File: src/rtl/burst_ram_arbiter_pkg.sv
// Shared definitions for the burst RAM arbiter: controller states and RAM command encodings.
package burst_ram_pkg;

   typedef enum logic [2:0] {
      WaitCalib,
      Idle,
      WriteBurst,
      ReadWait,
      ReadBurst
   } state_t;

   localparam logic CMD_READ  = 1'b0;
   localparam logic CMD_WRITE = 1'b1;

endpackage

File: src/rtl/burst_ram_arbiter_rr_arbiter.sv
// Two-way round-robin arbiter: a tie goes to the requester that was not granted last.
module rr_arbiter
   import burst_ram_pkg::*;
(
   input  logic       clk,
   input  logic       rst_n,
   input  logic [1:0] i_req,
   input  logic       i_update,
   output logic       o_grant,
   output logic       o_valid
);

   logic r_lastGrant;

   always_comb begin
      o_valid = |i_req;
      o_grant = 1'b0;
      unique case (i_req)
         2'b10:   o_grant = 1'b1;
         2'b11:   o_grant = ~r_lastGrant;
         default: o_grant = 1'b0;
      endcase
   end

   // Starting at 1 lets the icache win the first tie after reset.
   always_ff @(posedge clk or negedge rst_n) begin
      if (!rst_n) begin
         r_lastGrant <= 1'b1;
      end else if (i_update && o_valid) begin
         r_lastGrant <= o_grant;
      end
   end

endmodule

File: src/rtl/burst_ram_arbiter.sv
// Shares one burst RAM port between icache and dcache: grants whole-line requests round-robin
// and sequences the command, write burst words and read word capture.
module burst_ram_arbiter
   import burst_ram_pkg::*;
#(
   parameter int DataBitWidth    = 64,
   parameter int AddressBitWidth = 4,
   parameter int BurstDataCount  = 4,
   parameter int LineAddrWidth   = AddressBitWidth - $clog2(BurstDataCount)
) (
   input  logic                                   clk,
   input  logic                                   rst_n,
   input  logic [1:0]                             req,
   input  logic [1:0]                             req_we,
   input  logic [LineAddrWidth-1:0]               req_addr [2],
   input  logic [DataBitWidth*BurstDataCount-1:0] req_wdata [2],
   output logic [1:0]                             ack,
   output logic [DataBitWidth*BurstDataCount-1:0] rdata,
   output logic                                   ram_cmd,
   output logic                                   ram_cmd_en,
   output logic [AddressBitWidth-1:0]             ram_addr,
   output logic [DataBitWidth-1:0]                ram_wr_data,
   output logic [DataBitWidth/8-1:0]              ram_data_mask,
   input  logic [DataBitWidth-1:0]                ram_rd_data,
   input  logic                                   ram_rd_data_valid,
   input  logic                                   ram_init_calib,
   input  logic                                   ram_busy
);

   localparam int WordCntWidth = $clog2(BurstDataCount);
   localparam int LineBits     = DataBitWidth * BurstDataCount;
   localparam logic [WordCntWidth-1:0] LastWord = WordCntWidth'(BurstDataCount - 1);

   state_t                       r_state;
   logic                         r_grant;
   logic [LineBits-1:0]          r_wdata;
   logic [WordCntWidth-1:0]      r_cnt;
   logic [LineBits-1:0]          r_lineBuf;
   logic [LineBits-1:0]          r_rdata;
   logic [1:0]                   r_ack;
   logic                         r_cmd;
   logic                         r_cmdEn;
   logic [AddressBitWidth-1:0]   r_ramAddr;
   logic [DataBitWidth-1:0]      r_wrData;

   state_t                       w_state;
   logic                         w_grant;
   logic [LineBits-1:0]          w_wdata;
   logic [WordCntWidth-1:0]      w_cnt;
   logic [LineBits-1:0]          w_lineBuf;
   logic [LineBits-1:0]          w_rdata;
   logic [1:0]                   w_ack;
   logic                         w_cmd;
   logic                         w_cmdEn;
   logic [AddressBitWidth-1:0]   w_ramAddr;
   logic [DataBitWidth-1:0]      w_wrData;
   logic                         w_update;
   logic                         w_arbGrant;
   logic                         w_arbValid;

   rr_arbiter u_arbiter (
      .clk      (clk),
      .rst_n    (rst_n),
      .i_req    (req),
      .i_update (w_update),
      .o_grant  (w_arbGrant),
      .o_valid  (w_arbValid)
   );

   always_ff @(posedge clk or negedge rst_n) begin
      if (!rst_n) begin
         r_state   <= WaitCalib;
         r_grant   <= 1'b0;
         r_wdata   <= '0;
         r_cnt     <= '0;
         r_lineBuf <= '0;
         r_rdata   <= '0;
         r_ack     <= '0;
         r_cmd     <= CMD_READ;
         r_cmdEn   <= 1'b0;
         r_ramAddr <= '0;
         r_wrData  <= '0;
      end else begin
         r_state   <= w_state;
         r_grant   <= w_grant;
         r_wdata   <= w_wdata;
         r_cnt     <= w_cnt;
         r_lineBuf <= w_lineBuf;
         r_rdata   <= w_rdata;
         r_ack     <= w_ack;
         r_cmd     <= w_cmd;
         r_cmdEn   <= w_cmdEn;
         r_ramAddr <= w_ramAddr;
         r_wrData  <= w_wrData;
      end
   end

   // No grant while an ack is still out: the finished requester has not yet had a cycle to drop req.
   always_comb begin
      w_state   = r_state;
      w_grant   = r_grant;
      w_wdata   = r_wdata;
      w_cnt     = r_cnt;
      w_lineBuf = r_lineBuf;
      w_rdata   = r_rdata;
      w_ack     = '0;
      w_cmd     = r_cmd;
      w_cmdEn   = 1'b0;
      w_ramAddr = r_ramAddr;
      w_wrData  = r_wrData;
      w_update  = 1'b0;

      unique case (r_state)
         WaitCalib: begin
            if (ram_init_calib) begin
               w_state = Idle;
            end
         end

         Idle: begin
            if (!ram_busy && w_arbValid && (r_ack == 2'b00)) begin
               w_update  = 1'b1;
               w_grant   = w_arbGrant;
               w_wdata   = req_wdata[w_arbGrant];
               w_cmdEn   = 1'b1;
               w_cmd     = req_we[w_arbGrant] ? CMD_WRITE : CMD_READ;
               w_ramAddr = {req_addr[w_arbGrant], {WordCntWidth{1'b0}}};
               w_cnt     = '0;
               if (req_we[w_arbGrant]) begin
                  w_wrData = req_wdata[w_arbGrant][DataBitWidth-1:0];
                  w_cnt    = WordCntWidth'(1);
                  w_state  = WriteBurst;
               end else begin
                  w_state  = ReadWait;
               end
            end
         end

         // The counter wrapping back to 0 marks that the last word has already been driven.
         WriteBurst: begin
            if (r_cnt == '0) begin
               w_ack[r_grant] = 1'b1;
               w_state        = Idle;
            end else begin
               w_wrData = r_wdata[r_cnt*DataBitWidth +: DataBitWidth];
               w_cnt    = r_cnt + 1'b1;
            end
         end

         ReadWait: begin
            if (ram_rd_data_valid) begin
               w_lineBuf[r_cnt*DataBitWidth +: DataBitWidth] = ram_rd_data;
               w_cnt   = r_cnt + 1'b1;
               w_state = ReadBurst;
            end
         end

         ReadBurst: begin
            if (ram_rd_data_valid) begin
               w_lineBuf[r_cnt*DataBitWidth +: DataBitWidth] = ram_rd_data;
               w_cnt = r_cnt + 1'b1;
               if (r_cnt == LastWord) begin
                  w_rdata        = w_lineBuf;
                  w_ack[r_grant] = 1'b1;
                  w_state        = Idle;
               end
            end
         end

         default: begin
            w_state = WaitCalib;
         end
      endcase
   end

   assign ack           = r_ack;
   assign rdata         = r_rdata;
   assign ram_cmd       = r_cmd;
   assign ram_cmd_en    = r_cmdEn;
   assign ram_addr      = r_ramAddr;
   assign ram_wr_data   = r_wrData;
   assign ram_data_mask = '0;

endmodule

File: config.mk
export PLATFORM = asap7
export DESIGN_NAME = burst_ram_arbiter
export DESIGN_NICKNAME = d
export VERILOG_FILES = /design/src/rtl/burst_ram_arbiter_pkg.sv /design/src/rtl/burst_ram_arbiter_rr_arbiter.sv /design/src/rtl/burst_ram_arbiter.sv
export SDC_FILE = /design/constraint.sdc
export NUM_CORES = 2
export LEC_CHECK = 0
export BUFFER_PORTS_ARGS = -buffer_cell BUFx2_ASAP7_75t_R
export CORE_AREA = 1 1 43.5 33.1
export CORNER = TC
export DETAILED_ROUTE_END_ITERATION = 10
export DIE_AREA = 0 0 44.5 34.1
export GPL_TIMING_DRIVEN = 0
export PLACE_DENSITY = 0.68
export SLEW_MARGIN = 5
export SYNTH_ARGS = -nofsm -noshare
export SYNTH_HDL_FRONTEND = slang
export SYNTH_SLANG_ARGS = --single-unit
File: constraint.sdc
# times in ps, capacitances in fF
create_clock -name clk -period 400 [get_ports clk]
set_clock_uncertainty 10 [all_clocks]
set_input_delay 40 -clock clk [delete_from_list [all_inputs] [get_ports clk]]
set_output_delay 40 -clock clk [all_outputs]
set_load 5 [all_outputs]
==> reports/qor.txt <==
drt via density = 7.53
status = complete, no violations
largest stage delay on the critical path = 57 ps
Leak = 637 nW
DRT iter0 DRCs = 1791
gr ovfl total = 0
Hold Crit Class = input port to flip-flop
Die Width = 44.5 um
PortBufs = 914
Worst R2R End = r_lineBuf[42]
largest net degree at the start of global routing = 92
hold path depth = 6
TritonCTS clock tree = done
Setup TNS = 0 ps
average wire per standard cell = 2.96 um
core area = 0.00135 mm2
Chip Height = 34.1 um
CP Buf/Inv Count = 5
Unique masters post-synth = 31
reg2reg setup slack = 6 ps
Avg Inst Size Synth = 0.139 um2
Boundary Pins = 925
Num CTS Buffers = 42
Slew Limit Fails = 0
critical path launch point type = flip-flop
post-route ant nets = 0
HPWL Detailed = 16500 um
Routed WL = 23300 um
area delta synth->final = 39.7%
layout cell share with drive strength beyond 1 = 49.8%
DRC = 0
Final Hold Vio Count = 0
Power Dens Cells = 14800 mW/mm2
final setup violating endpoints = 0
WS Path Type = flip-flop to flip-flop
final core utilization = 62.4%
Slowest cell on crit path = DFFASRHQNx1
Worst-path clk slew = 22 ps
Final min period = 394 ps
register area share after synthesis = 49.0%
critical path cell sequence = BUFx2, BUFx2, AND2x2, OA211x2, BUFx2, BUFx2, NOR2x1, AO21x1, BUFx2
most frequent cells in the layout = 2762 x BUFx2, 847 x INVx1, 781 x DFFASRHQNx1, 781 x TIEHIx1, 454 x NAND2x1
Max Freq = 2540 MHz
top post-synthesis cells by area = DFFASRHQNx1 49%, OA21x2 7.6%, OA211x2 7.5%, NAND2x1 6.6%, INVx1 6.1%
Cell Area, Synth = 604 um2
row cnt = 118
1st-pass router iterations = 4
CP dominant cell by count = BUFx2
Total Routing Usage GR = 17.1%
Slew HR = 32.5%
ANT cells = 0
hold endpoint = r_wdata[103]
CTS root buffer = BUFx8
FF-to-FF path depth = 9
Syn Inst Count = 4344
H-tree lvl count = 2
critical path required time = 470 ps
Critical path origin = r_cnt[1]
Worst-Margin Slew = 216 ps
NumNets Final = 8160
first-pass GRT wire length = 31500 um
clk buf depth = 3
vias in the first global route = 50.7k
CTS sink cnt = 781
detailed-route via count = 59.5k
Crit path arrival time = 463 ps
Worst Hold Launch = req_wdata[359]
Tcrit/Tclk final = 98.4%
top cell type's share of synthesized area = 49.0%
CP endpoint kind = flip-flop
delay-heaviest family, CP = buffers and inverters
FF-to-FF Start = r_cnt[1]
Peak VDD IR = 6.72 mV
Syn. warnings = 1
Max Cap Viol = 0
most common cell after layout, fill and taps aside = BUFx2
flops & latches, synth = 781
Worst-Skew Late Latency = 105 ps
DIE AREA = 0.00152 mm2
critical path peak fanout = 10
GPL Wtd Cong = 0.662
starting density of the core = 44.7%
Synth area leader = DFFASRHQNx1
## worst reg2reg max path, delay by kind of cell, from the launching register on
kind | cells | stage delay, ps
AO/OA/AOI/OAI | 2 | 62
buffers and inverters | 5 | 180
flip-flops | 1 | 57
AND/OR/NAND/NOR | 2 | 60
## flip-flops by register name, indices dropped and copies added (netlist names)
signal / count
r_wdata: 256
rdata: 256
r_lineBuf: 192
ram_wr_data: 64
r_state: 3
ack: 2
r_cnt: 2
ram_addr: 2
r_grant: 1
ram_cmd: 1
ram_cmd_en: 1
u_arbiter.r_lastGrant: 1
## per-stage QoR
| stage | hold WS, ps | setup slack, ps | std cells | area (um2) | power [mW] |
|---|---|---|---|---|---|
| after floorplan | 3.33 | 75.2 | 5133 | 639 | 8.68 |
| after global placement | 47.4 | -1539 | 6343 | 714 | 10.1 |
| after detailed placement | 48.1 | -0.0195 | 6353 | 719 | 10.1 |
| after CTS | -37.0 | 3.88 | 7715 | 831 | 12.3 |
| after global routing | -1.27 | -0.0892 | 7897 | 844 | 12.8 |
| final | 2.19 | 6.45 | 7897 | 844 | 12.5 |
## metal layers
metal	vias up	wire length (um)	part of all wire, %	global-route usage (%)
M1	20100	-	-	-
M2	31600	6920	30	37.0
M3	6382	10800	46	33.5
M4	1299	3750	16	6.65
M5	34	1850	7.9	7.14
M6	14	33	0.14	0.0759
M7	-	31	0.13	0.0847
## what timing repair did
action / CTS / global route
hold endpoints to repair: 662 / 112
hold buffers: 1288 / 182
setup buffers: 0 / 0
endpoints found under the setup margin: 9 / 102
## how the worst max path moves through the flow
stage / slack [ps] / cells after the start / end
after floorplan: 75 / 10 / ram_wr_data[10]
after global placement: -1539 / 1 / u_arbiter.r_lastGrant
after detailed placement: -0.02 / 9 / r_wdata[136]
after CTS: 4 / 9 / r_wdata[135]
after global routing: -0.09 / 10 / r_wdata[168]
final: 6 / 9 / r_lineBuf[42]
## cell families after synthesis
logic type	synth area share, %
flip-flops	49.0
buffers and inverters	11.4
AND/OR/NAND/NOR	14.5
AO/OA/AOI/OAI	25.0
other	0.0145
## synthesized netlist by cell type
cell         instances
INVx1              848
DFFASRHQNx1        781
NAND2x1            454
OA21x2             452
OA211x2            389
BUFx2              387
AO21x1             200
AOI21x1            196
OR5x1              192
NOR2x1             131
OR3x1               68
AOI211x1            66
OR4x1               66
AO21x2              60
BUFx6f               9
BUFx12f              8
OAI21x1              7
AND2x2               6
AND3x1               6
AO221x1              3
OR2x2                3
AO32x1               2
INVx4                2
AND4x1               1
AND5x1               1
AO211x2              1
AO22x1               1
BUFx3                1
OR3x2                1
TIEHIx1              1
TIELOx1              1
## layout make-up
type / count / area [um2]
plain buffers: 405 / 31.8
tie cells: 791 / 34.6
repair buffers: 2394 / 178
flip-flops and latches: 781 / 296
well taps: 296 / 8.63
clock inverters: 8 / 1.01
fillers: 6663 / 508
multi-input cells: 2306 / 239
inverters: 850 / 37.3
clock buffers: 66 / 17.2
## report_power, final
| group | switching (mW) | internal (mW) |
|---|---|---|
| clock | 0.836 | 0.909 |
| sequential | 0.699 | 3.69 |
| combinational | 3.51 | 2.88 |
| total | 5.04 | 7.47 |
(Power assumes the default switching activity.)
